===== config.mk =====
export PLATFORM = ihp-sg13g2
export DESIGN_NAME = multidigit_holdstate
export DESIGN_NICKNAME = d
export VERILOG_FILES = /design/src/rtl/multidigit_holdstate.sv
export SDC_FILE = /design/constraint.sdc
export NUM_CORES = 1
export LEC_CHECK = 0
export BUFFER_PORTS_ARGS = -buffer_cell sg13g2_buf_2
export CAP_MARGIN = 20
export CORE_AREA = 25 25 88 91
export CTS_CLUSTER_DIAMETER = 30
export DETAILED_ROUTE_END_ITERATION = 10
export DIE_AREA = 0 0 113 116
export HOLD_SLACK_MARGIN = 0.06
export PLACE_DENSITY = 0.72
export SLEW_MARGIN = 20
export SYNTH_ARGS = -nofsm -noshare
export SYNTH_HDL_FRONTEND = slang
export SYNTH_SLANG_ARGS = --single-unit

===== constraint.sdc =====
create_clock -name clk -period 1 [get_ports clk]
set_input_delay 0.2 -clock clk [delete_from_list [all_inputs] [get_ports clk]]
set_output_delay 0.2 -clock clk [all_outputs]
set_load 0.02 [all_outputs]

===== src/rtl/multidigit_holdstate.sv =====
// N-digit keypad hold stack with prescaled one-hot scan
// for a time-multiplexed seven-segment display.
module multidigit_holdstate #(
  parameter int DIGITS      = 4,
  parameter int DIGIT_W     = 4,
  parameter int DIV         = 1,
  parameter int BLANK_EMPTY = 1
) (
  input  logic                         clk,
  input  logic                         reset,
  input  logic                         en,
  input  logic                         clr,
  input  logic [DIGIT_W-1:0]           num_in,
  output logic [DIGIT_W-1:0]           num_out,
  output logic [DIGITS-1:0]            anodes,
  output logic                         blank,
  output logic [$clog2(DIGITS+1)-1:0]  fill_cnt
);

  localparam int SW = $clog2(DIGITS);
  localparam int PW = (DIV > 1) ? $clog2(DIV) : 1;
  localparam int FW = $clog2(DIGITS + 1);

  localparam logic [SW-1:0] SCAN_LAST = SW'(DIGITS - 1);
  localparam logic [PW-1:0] PRE_LAST  = PW'(DIV - 1);
  localparam logic [FW-1:0] FILL_MAX  = FW'(DIGITS);

  logic [DIGIT_W-1:0] slot_q [DIGITS];
  logic [DIGIT_W-1:0] slot_d [DIGITS];
  logic [FW-1:0]      fill_q, fill_d;
  logic [SW-1:0]      scan_q, scan_d;
  logic [PW-1:0]      pre_q, pre_d;
  logic               pre_tc;

  // digit stack: clr has priority over a same-cycle capture
  always_comb begin
    slot_d = slot_q;
    fill_d = fill_q;
    if (clr) begin
      for (int i = 0; i < DIGITS; i++)
        slot_d[i] = '0;
      fill_d = '0;
    end else if (en) begin
      slot_d[0] = num_in;
      for (int i = 1; i < DIGITS; i++)
        slot_d[i] = slot_q[i-1];
      if (fill_q != FILL_MAX)
        fill_d = fill_q + FW'(1);
    end
  end

  // scan runs free of en/clr; wraps explicitly at DIGITS-1
  always_comb begin
    pre_tc = (pre_q == PRE_LAST);
    pre_d  = pre_tc ? '0 : pre_q + PW'(1);
    scan_d = scan_q;
    if (pre_tc)
      scan_d = (scan_q == SCAN_LAST) ? '0 : scan_q + SW'(1);
  end

  always_ff @(posedge clk or negedge reset) begin
    if (!reset) begin
      for (int i = 0; i < DIGITS; i++)
        slot_q[i] <= '0;
      fill_q <= '0;
      scan_q <= '0;
      pre_q  <= '0;
    end else begin
      for (int i = 0; i < DIGITS; i++)
        slot_q[i] <= slot_d[i];
      fill_q <= fill_d;
      scan_q <= scan_d;
      pre_q  <= pre_d;
    end
  end

  always_comb begin
    num_out  = slot_q[scan_q];
    anodes   = ~(DIGITS'(1) << scan_q);
    blank    = (BLANK_EMPTY != 0) && (32'(scan_q) >= 32'(fill_q));
    fill_cnt = fill_q;
  end

endmodule


Yosys cells after proc, flatten, opt, wreduce, memory -nomap -nowiden
Index checks and enable logic that the tools add are counted.
{"block": "totals", "elab_cells": 30, "romBits": 0, "output_inout_bits": 12, "regBits": 22, "in_bits": 8, "latchBits": 0, "n_memories": 0, "ram_bits": 0}
{"block": "op_classes", "reduce_logical": 3, "bitwise": 2, "eq_ne": 2, "n_div": 0, "n_mux": 10, "n_shift": 1, "addsub": 3, "multipliers": 0, "order_cmp": 2}
{"operator": "$mux W16", "n": 2}
{"operator": "$mux W3", "n": 3}
{"operator": "$bmux W4 S2", "n": 1}
{"operator": "$mux W4", "n": 2}
{"operator": "$not A4 Y4", "n": 1}
{"operator": "$reduce_bool A2 Y1", "n": 2}
{"operator": "$shl A1 B2 Y4 const A", "n": 1}
{"operator": "$add A3 B1 Y3 const B", "n": 1}
{"operator": "$ge A2 B3 Y1", "n": 1}
{"operator": "$ge A3 B3 Y1 const B", "n": 1}
{"operator": "$ne A3 B3 Y1 const B", "n": 1}
{"operator": "$not A2 Y3", "n": 1}
{"operator": "$add A2 B1 Y2 const B", "n": 1}
{"operator": "$eq A2 B2 Y1 const B", "n": 1}
{"operator": "$mux W2", "n": 1}
{"operator": "$reduce_and A2 Y1", "n": 1}
{"operator": "$add A1 B1 Y1 const B", "n": 1}
{"operator": "$mux W1", "n": 1}

Longest topological paths before layout
Gate-level depths: netlist of the first run.
{"block": "depth", "word_depth": 4, "ltp_mapped": 4, "mapped_depth_nobuf": 3}

Worst setup path after synthesis of the first run
No wires, ideal clock.
{"block": "synth_path", "kind": "register to output", "startpoint": "reg scan_q[1]", "endpoint": "out blank", "t_arrival_ps": 549, "stages_incl_launch_ff": 5, "slack_ps": 251, "required_time_ps": 800, "n_path_buf": 1, "path_cell_list": "dfrbpq_1 -> buf_4 -> nand2b_1 -> o21ai_1 -> a21oi_1"}
{"block": "synth_between", "elab_chain_cells": 1}
{"element": "from (decl)", "line_no": "31", "text": "logic [SW-1:0] scan_q, scan_d;"}
{"element": "from (signal assigned)", "line_no": "72", "text": "scan_q <= scan_d;"}
{"element": "$ge A2 B3 Y1", "line_no": "80", "text": "blank = (BLANK_EMPTY != 0) && (32'(scan_q) >= 32'(fill_q));"}
{"element": "to (decl)", "line_no": "16", "text": "output logic blank,"}
No other way between the ends.

Final worst setup path of the first run
{"block": "layout_path", "startpoint": "reg scan_q[0]", "endpoint": "out num_out[1]"}
{"block": "layout_between", "elab_chain_cells": 4}
{"element": "$not A2 Y3 (not written as such)", "line_no": "78", "text": "num_out = slot_q[scan_q];"}
{"element": "$bmux W4 S2", "line_no": "78"}
{"element": "$mux W4 (not written as such) (2 in a row)", "line_no": "78"}
{"element": "to (decl)", "line_no": "14", "text": "output logic [DIGIT_W-1:0] num_out,"}
No other way between the ends. The select of a mux whose other input is x is not followed.

==> results of run 1 <==
-- routing by layer --
metal	routed length [um]	track usage, %	up-vias	part of all wire [%]
Metal2	1750	8.76	353	56
Metal3	1370	5.60	5	44
Metal5	0	0	-	0
Metal4	7	0	0	0.22
Metal1	-	-	416	-
-- worst register-to-register path, stage by stage (launching register included) --
cell      delay, ps
dfrbpq_1        240
nand3_1         100
xor2_1          120
nor2_1           70
-- synthesized netlist by cell type (all sizes together) --
library cell	instances	area share [%]
nor2	2	0.76
buf	8	7.0
o21ai	1	0.48
xor2	2	1.5
nand2	20	7.6
dfrbpq	21	54
nand2b	21	10
nand3	2	0.95
a21oi	18	8.6
mux4	4	8.0
inv	2	0.57
or2	1	0.48
-- state kept, by name, indices dropped and copies added, names as in the netlist --
register,flops
fill_cnt,3
scan_q,2
slot_q,16
-- cell type report --
type | count | area, um2
Fill cell | 233 | 1860
Sequential cell | 21 | 1030
Multi-Input combinational cell | 71 | 731
Timing Repair Buffer | 32 | 310
Clock buffer | 5 | 45.4
Clock inverter | 3 | 16.3
Inverter | 2 | 10.9
-- cell families after synthesis --
logic type | share of synthesized area (%)
flops | 54.1
simple gates | 19.8
compound gates | 9.06
buf+inv | 7.53
xor+xnor | 1.53
mux | 8.01
-- power groups by stage --
stage	logic [mW]	registers, mW	clock network (mW)
after floorplan	0.0645	1.18	0
after global placement	0.101	1.18	0
after detailed placement	0.104	1.18	0
after CTS	0.104	1.16	0.306
after global routing	0.113	1.16	0.344
final	0.102	1.16	0.297
-- cell usage in the layout (no fill, tap or decap), types with 2 or more instances in the layout --
cell and count:
buf_2 30, nand2b_1 21, nand2_1 20, a21oi_1 18, dfrbpq_1 18, inv_1 5
buf_1 5, mux4_1 4, dfrbpq_2 3, nand3_1 2, xor2_1 2, nor2_1 2
buf_8 2
-- final timing paths --
kind	end	slack (ps)	startpoint
min reg2reg	slot_q[1]	310	slot_q[1]
max in group asynchronous	scan_q[1]	570	reset
min	slot_q[13]	160	num_in[1]
min in group asynchronous	slot_q[11]	220	reset
max reg2reg	fill_cnt[2]	350	fill_cnt[1]
max	num_out[1]	-20	scan_q[0]
-- repair_timing --
item | in CTS | in global routing
resized for setup | 4 | 1
cloned | 0 | 0
setup buffers | 0 | 1
endpoints found under the setup margin | 8 | 7
hold buffers | 0 | 0
==> summary.txt, run 1 <==
Status
  – Status: complete, but fails checks
  – Failing checks: negative setup slack

Finish
  – Area Growth Syn to Fin: 12.9%
  – Design area: 2150 um2
  – Layout Nets: 141
  – Fin util: 53.6%
  – Ratio of cells with drive above 1 in the final layout: 26.1%
  – Post-route insts no fill: 134
  – Ant. Diodes: 0

Timing
  – RSZ-0062 raised after global routing: true
  – Tmin final: 1020 ps
  – Post-route setup slack: -15.2 ps
  – Crit share post-route: 102%
  – FMAX: 0.985 GHz
  – Final Hold Fails: 0
  – Setup TNS: -44.2 ps
  – Hold Slack: 157 ps
  – Slew HR: 94.5%
  – Clock skew: 6.59 ps
  – Final setup vio count: 4
  – Max-fanout violation count: 0
  – Slew @ Worst Pin: 139 ps
  – Final slew viol count: 0

GRT
  – Gr usage total: 3.51%
  – Pin count of the biggest net entering global routing: 9
  – Vias in the first global route: 792
  – Global-route wire length before repair: 4950 um
  – Initial antenna violation count: 0
  – Grt total ovfl: 0

Power and ir drop
  – Combinational power share: 6.5%
  – Psw: 0.253 mW
  – Switching share of power: 16.2%
  – Internal power: 1.31 mW
  – Clock power share: 19.0%
  – Power per cell area: 728 nW/um2
  – Reg power frac: 74.5%
  – Pleak: 124 nW
  – Power Total: 1.56 mW
  – Worst vdd ir: 4.16 mV

CTS
  – Root Buffer: buf_2
  – CTS tree: done
  – Num CTS Buffers: 5
  – Max Buffers Root-to-Sink: 2
  – Skew-Pair Late Insertion Delay: 200 ps
  – Reg clk slew, reported paths: 70 ps
  – H-tree levels: 2
  – Clock Sinks: 21

Critical path
  – CP required: 800 ps
  – CP Depth: 3
  – Worst path bufs/invs: 2
  – Critical path cell sequence: buf_2, mux4_1, buf_2
  – WP data arrival: 820 ps
  – Critical path class: reg2out
  – CP Max Fanout: 3
  – Max stage delay cell, worst path: mux4_1
  – Max incr delay on CP: 220 ps
  – CP dominant cell by count: buf_2
  – CP endpoint kind: output port
  – Crit-path leading delay family: multiplexers
  – Startpoint types: register
  – Worst R2R Path Depth: 3

Logic synthesis
  – Register area share after synthesis: 54.1%
  – Syn_nets: 110
  – Flops & latches, synth: 21
  – Mapped Cells: 102
  – Syn Area/Cell: 18.7 um2
  – Synth unique cells: 14
  – Cell Area, Synth: 1900 um2
  – Synthesis Warnings: 1

Detailed routing
  – DRC: 0
  – Initial drt markers: 23
  – DRT Pass-1 Iters: 4
  – Final ANT Viol Nets: 0
  – Vias/cell: 5.78
  – Wirelength per Cell: 23.3 um
  – Post-Route WL: 3120 um
  – Vias: 774

Die
  – Die area: 13100 um2
  – Core Area: 4010 um2
  – Top Ports: 20
  – Initial Utilization: 47.5%
  – Die Y: 116 um
  – Row cnt: 17
  – Die X-Extent: 113 um
  – Well-Tap Cells: 0

Placement
  – Setup WS pre-CTS: 135 ps
  – Post-DP HPWL: 2360 um
  – Placer congestion estimate: 0.487
  – IO Port Bufs: 19
  – Placed insts: 125
  – Placement Cell Area: 2070 um2

Worst hold path
  – Worst hold path class: in2reg
  – Min-Delay Path Depth: 3

Flow run
  – Max capacitance violation total: 0
Note: power is estimated with default switching activity, not from simulation.
==> inputs of run 2 (changes only) <==
==> constraint.sdc (replaced) <==
create_clock -name clk -period 1.05 [get_ports clk]
set_input_delay 0.21 -clock clk [delete_from_list [all_inputs] [get_ports clk]]
set_output_delay 0.21 -clock clk [all_outputs]
set_load 0.02 [all_outputs]
==> summary.txt, run 2 (synthesis gave the netlist of run 1 again) <==
Timing
  – Clock skew: 3.17 ps
  – Crit share post-route: 98.7%
  – Final Hold Fails: 0
  – Max-fanout violation count: 0
  – Final slew viol count: 0
  – FMAX: 0.965 GHz
  – Final setup vio count: 0
  – Tmin final: 1040 ps
  – Slew HR: 92.2%
  – RSZ-0062 raised after global routing: true
  – Slew @ Worst Pin: 195 ps

Finish
  – Largest register FFs: 16
  – Fin util: 53.8%
  – Ratio of cells with drive above 1 in the final layout: 22.8%
  – Reg with most FFs: slot_q
  – Layout Nets: 143
  – Design area: 2160 um2
  – Ant. Diodes: 0
  – Most frequent cells in the layout: buf_2, nand2b_1, nand2_1
  – Area Growth Syn to Fin: 13.3%
  – Most common cell after layout, fill and taps aside: buf_2

Die
  – Initial Utilization: 47.5%
  – Die area: 13100 um2
  – Row cnt: 17
  – Die Y: 116 um
  – Well-Tap Cells: 0
  – Die X-Extent: 113 um
  – Core Area: 4010 um2
  – Top Ports: 20

GRT
  – Pin count of the biggest net entering global routing: 9
  – Initial antenna violation count: 0
  – Global-route wire length before repair: 4990 um
  – Vias in the first global route: 823
  – Gr usage total: 3.52%
  – Grt total ovfl: 0

Detailed routing
  – Wirelength per Cell: 23.1 um
  – Metal2 wire length: 1860 um
  – DR top layer: Metal4
  – DRT Pass-1 Iters: 4
  – Vias/cell: 5.90
  – Wire length on Metal4: 32 um
  – Final ANT Viol Nets: 0
  – Vias: 802
  – Metal3 wire len: 1250 um
  – Initial drt markers: 28
  – DRC: 0
  – Post-Route WL: 3140 um

CTS
  – Num CTS Buffers: 5
  – Clock Sinks: 21
  – H-tree levels: 2
  – CTS tree: done
  – Skew-Pair Late Insertion Delay: 200 ps
  – Max Buffers Root-to-Sink: 2
  – Reg clk slew, reported paths: 70 ps
  – Root Buffer: buf_2

Power and ir drop
  – Internal power: 1.25 mW
  – Pleak: 124 nW
  – Psw: 0.239 mW
  – Reg power frac: 74.7%
  – Combinational power share: 6.6%
  – Clock power share: 18.7%
  – Switching share of power: 16.1%
  – Worst vdd ir: 4.00 mV
  – Power per cell area: 689 nW/um2

Placement
  – Post-DP HPWL: 2480 um
  – Placement Cell Area: 2060 um2
  – Placer congestion estimate: 0.492
  – IO Port Bufs: 19

Critical path
  – Startpoint types: register
  – CP required: 840 ps
  – Reg2reg end: fill_cnt[2]
  – Critical path cell sequence: buf_8, mux4_1, buf_2
  – CP Max Fanout: 5
  – Max incr delay on CP: 220 ps
  – CP endpoint kind: output port
  – Worst R2R Path Depth: 3
  – WP data arrival: 830 ps
  – Reg-to-Reg Start: fill_cnt[1]
  – Critical path class: reg2out
  – Worst reg2reg setup slack: 400 ps
  – Max stage delay cell, worst path: mux4_1

Flow run
  – Max capacitance violation total: 0

Worst hold path
  – Hold Path End: slot_q[5]
  – Worst hold path class: in2reg
  – Hold Path Origin: clr
  – Min-Delay Path Depth: 2

Status
  – Status: complete, no violations
run 2: cell count changes in the layout (fill, tap and decap cells not counted):
cell / change
buf_2: -4
buf_1: +6
run 2: timing repair:
item                                    4_1_cts  5_1_grt
hold buffers                                  0        0
setup buffers                                 1        0
pin swaps                                     0        0
gates resized for setup                       2        3
endpoints found under the setup margin        4        6
run 2: area by class of cell:
type,count,area [um2]
clock inverters,3,16.3
fillers,233,1850
multi-input cells,71,731
clock buffers,5,45.4
flip-flops and latches,21,1030
repair buffers,34,318
inverters,2,10.9
run 2: stage by stage:
step / hold WS (ps) / setup TNS, ps / worst slack, ps / std cells / power [mW]
floorplan: 280 / 0 / 291 / 102 / 1.19
global placement: 290 / 0 / 193 / 127 / 1.22
detailed placement: 294 / 0 / 179 / 127 / 1.22
CTS: 175 / 0 / 7.93 / 136 / 1.49
global route: 168 / -141 / -45.9 / 136 / 1.54
finish: 176 / 0 / 13.3 / 136 / 1.49
run 2: power groups by stage:
| stage | sequential, mW | combinational, mW | clock [mW] |
|---|---|---|---|
| 3_3_place_gp | 1.12 | 0.0944 | 0 |
| 3_5_place_dp | 1.13 | 0.0972 | 0 |
| 4_1_cts | 1.11 | 0.0975 | 0.286 |
| 5_1_grt | 1.11 | 0.107 | 0.321 |
| 6_report | 1.11 | 0.0977 | 0.278 |
| 2_1_floorplan | 1.13 | 0.0614 | 0 |
run 2: routing by layer:
layer,vias to the layer above,track usage (%)
Metal4,0,0
Metal2,371,9.74
Metal5,-,0
Metal3,8,4.84
Metal1,423,-
run 2: worst max-delay path by stage:
stage | end | depth (start not counted) | slack (ps) | from
6_report | num_out[0] | 3 | 10 | scan_q[0]
5_1_grt | num_out[0] | 3 | -50 | scan_q[0]
4_1_cts | num_out[3] | 3 | 8 | scan_q[0]
3_5_place_dp | num_out[3] | 3 | 180 | scan_q[0]
3_3_place_gp | num_out[0] | 3 | 190 | scan_q[0]
2_1_floorplan | blank | 4 | 290 | scan_q[1]
run 2: critical path, delay by kind of cell (launching register included):
kind,cells,cell delay [ps]
buffers and inverters,2,200
muxes,1,220
DFF,1,210
==> inputs of run 3 (changes only) <==
==> constraint.sdc (replaced) <==
create_clock -name clk -period 1.05 [get_ports clk]
set_input_delay 0.21 -clock clk [delete_from_list [all_inputs] [get_ports clk]]
set_output_delay 0.21 -clock clk [all_outputs]
set_load 0.05 [all_outputs]
==> summary.txt, run 3 (synthesis gave the netlist of run 1 again) <==
Status
  – Status: complete, but fails checks
  – Failing checks: negative setup slack

Timing
  – Final Hold Fails: 0
  – Slew @ Worst Pin: 139 ps
  – Clock skew: 3.46 ps
  – Post-route setup slack: -0.426 ps
  – Final slew viol count: 0
  – Max-fanout violation count: 0
  – Crit share post-route: 100%
  – RSZ-0062 raised after global routing: true
  – Slew HR: 94.4%
  – Final setup vio count: 1
  – FMAX: 0.952 GHz
  – Tmin final: 1050 ps

GRT
  – Initial antenna violation count: 0
  – Global-route wire length before repair: 4960 um
  – Pin count of the biggest net entering global routing: 9
  – Vias in the first global route: 808
  – Gr usage total: 3.54%
  – Grt total ovfl: 0

Finish
  – Most frequent cells in the layout: buf_2, nand2b_1, nand2_1
  – Layout Nets: 142
  – Area of the multi-input gates: 737 um2
  – Ratio of cells with drive above 1 in the final layout: 25.2%
  – Reg with most FFs: slot_q
  – Largest register FFs: 16
  – Area Growth Syn to Fin: 15.7%
  – Ant. Diodes: 0
  – Design area: 2200 um2
  – Most common cell after layout, fill and taps aside: buf_2
  – Register area: 1030 um2
  – Layout fillers: 233

Critical path
  – Max stage delay cell, worst path: mux4_1
  – Crit-path leading delay family: multiplexers
  – Critical path cell sequence: buf_8, mux4_1, buf_4
  – Worst path bufs/invs: 2
  – Worst reg2reg setup slack: 370 ps
  – Startpoint types: register
  – Reg-to-Reg Start: fill_cnt[1]
  – CP Max Fanout: 5
  – Reg2reg end: fill_cnt[2]
  – WP data arrival: 840 ps
  – CP endpoint kind: output port
  – CP required: 840 ps
  – Critical path class: reg2out
  – Max incr delay on CP: 230 ps
  – Worst R2R Path Depth: 3

Placement
  – IO Port Bufs: 19
  – Placement Cell Area: 2060 um2
  – Post-DP HPWL: 2390 um
  – Placer congestion estimate: 0.486

CTS
  – Max Buffers Root-to-Sink: 2
  – Post-CTS Hold Fix Bufs: 0
  – Reg clk slew, reported paths: 70 ps
  – CTS tree: done
  – Root Buffer: buf_2
  – Clock Sinks: 21
  – H-tree levels: 2
  – Skew-Pair Late Insertion Delay: 200 ps
  – Num CTS Buffers: 5

Power and ir drop
  – Power per cell area: 684 nW/um2
  – Power Total: 1.51 mW
  – Worst vdd ir: 2.50 mV
  – Pleak: 124 nW

Detailed routing
  – DRT Pass-1 Iters: 6
  – Final ANT Viol Nets: 0
  – Initial drt markers: 56
  – Vias/cell: 5.79
  – Vias: 781
  – Wirelength per Cell: 22.6 um
  – Post-Route WL: 3050 um
  – DRC: 0

Worst hold path
  – Hold Path Origin: clr
  – Hold Path End: slot_q[3]
  – Worst hold path class: in2reg
  – Min-Delay Path Depth: 2

Die
  – Initial Utilization: 47.5%
  – Die Y: 116 um
  – Die area: 13100 um2
  – Row cnt: 17
  – Top Ports: 20
  – Well-Tap Cells: 0
  – Core Area: 4010 um2
  – Die X-Extent: 113 um

Flow run
  – Max capacitance violation total: 0
[run 3: cell types whose count changed in the layout (fill, tap and decap cells not counted), sizes merged]
cell  previous run  this run
buf             39        38
[run 3: stage by stage]
stage               worst slack [ps]  util [%]  hold WS (ps)  instances  setup TNS, ps
floorplan                       67.6         -           280        102              0
global placement                 169      51.4           291        126              0
detailed placement               163      51.4           295        126              0
CTS                            -15.1      53.6           171        134          -19.2
global route                   -70.5      54.9           156        135           -261
finish                        -0.426      54.9           175        135         -0.426
[run 3: layout make-up]
type	count	share of cell area, %
Timing Repair Buffer	33	16.3
Clock inverter	3	0.741
Sequential cell	21	47.0
Inverter	2	0.494
Clock buffer	5	2.06
Multi-Input combinational cell	71	33.4
[run 3: what timing repair did]
action	in CTS	in global routing
setup buffers	0	1
endpoints found under the setup margin	7	7
gates resized for setup	6	6
pin swaps	0	2
[run 3: report_power, final]
part	switching [mW]	total (mW)	internal, mW
clock network	0.175	0.279	0.104
registers	0.0115	1.11	1.10
logic	0.0656	0.118	0.0523
[run 3: layer usage]
layer	GRT usage (%)	vias to the layer above	wire, um
Metal1	-	422	-
Metal2	9.39	348	1760
Metal3	5.18	9	1260
Metal4	0	2	14
Metal5	0	-	6
[run 3: how the worst max path moves through the flow]
stage	start	slack, ps	to	depth (start not counted)
after floorplan	fill_cnt[1]	70	blank	2
after global placement	scan_q[1]	170	num_out[1]	3
after detailed placement	en	160	fill_cnt[2]	5
after CTS	scan_q[0]	-20	num_out[1]	3
after global routing	scan_q[0]	-70	num_out[0]	3
final	scan_q[0]	-0.4	num_out[0]	3
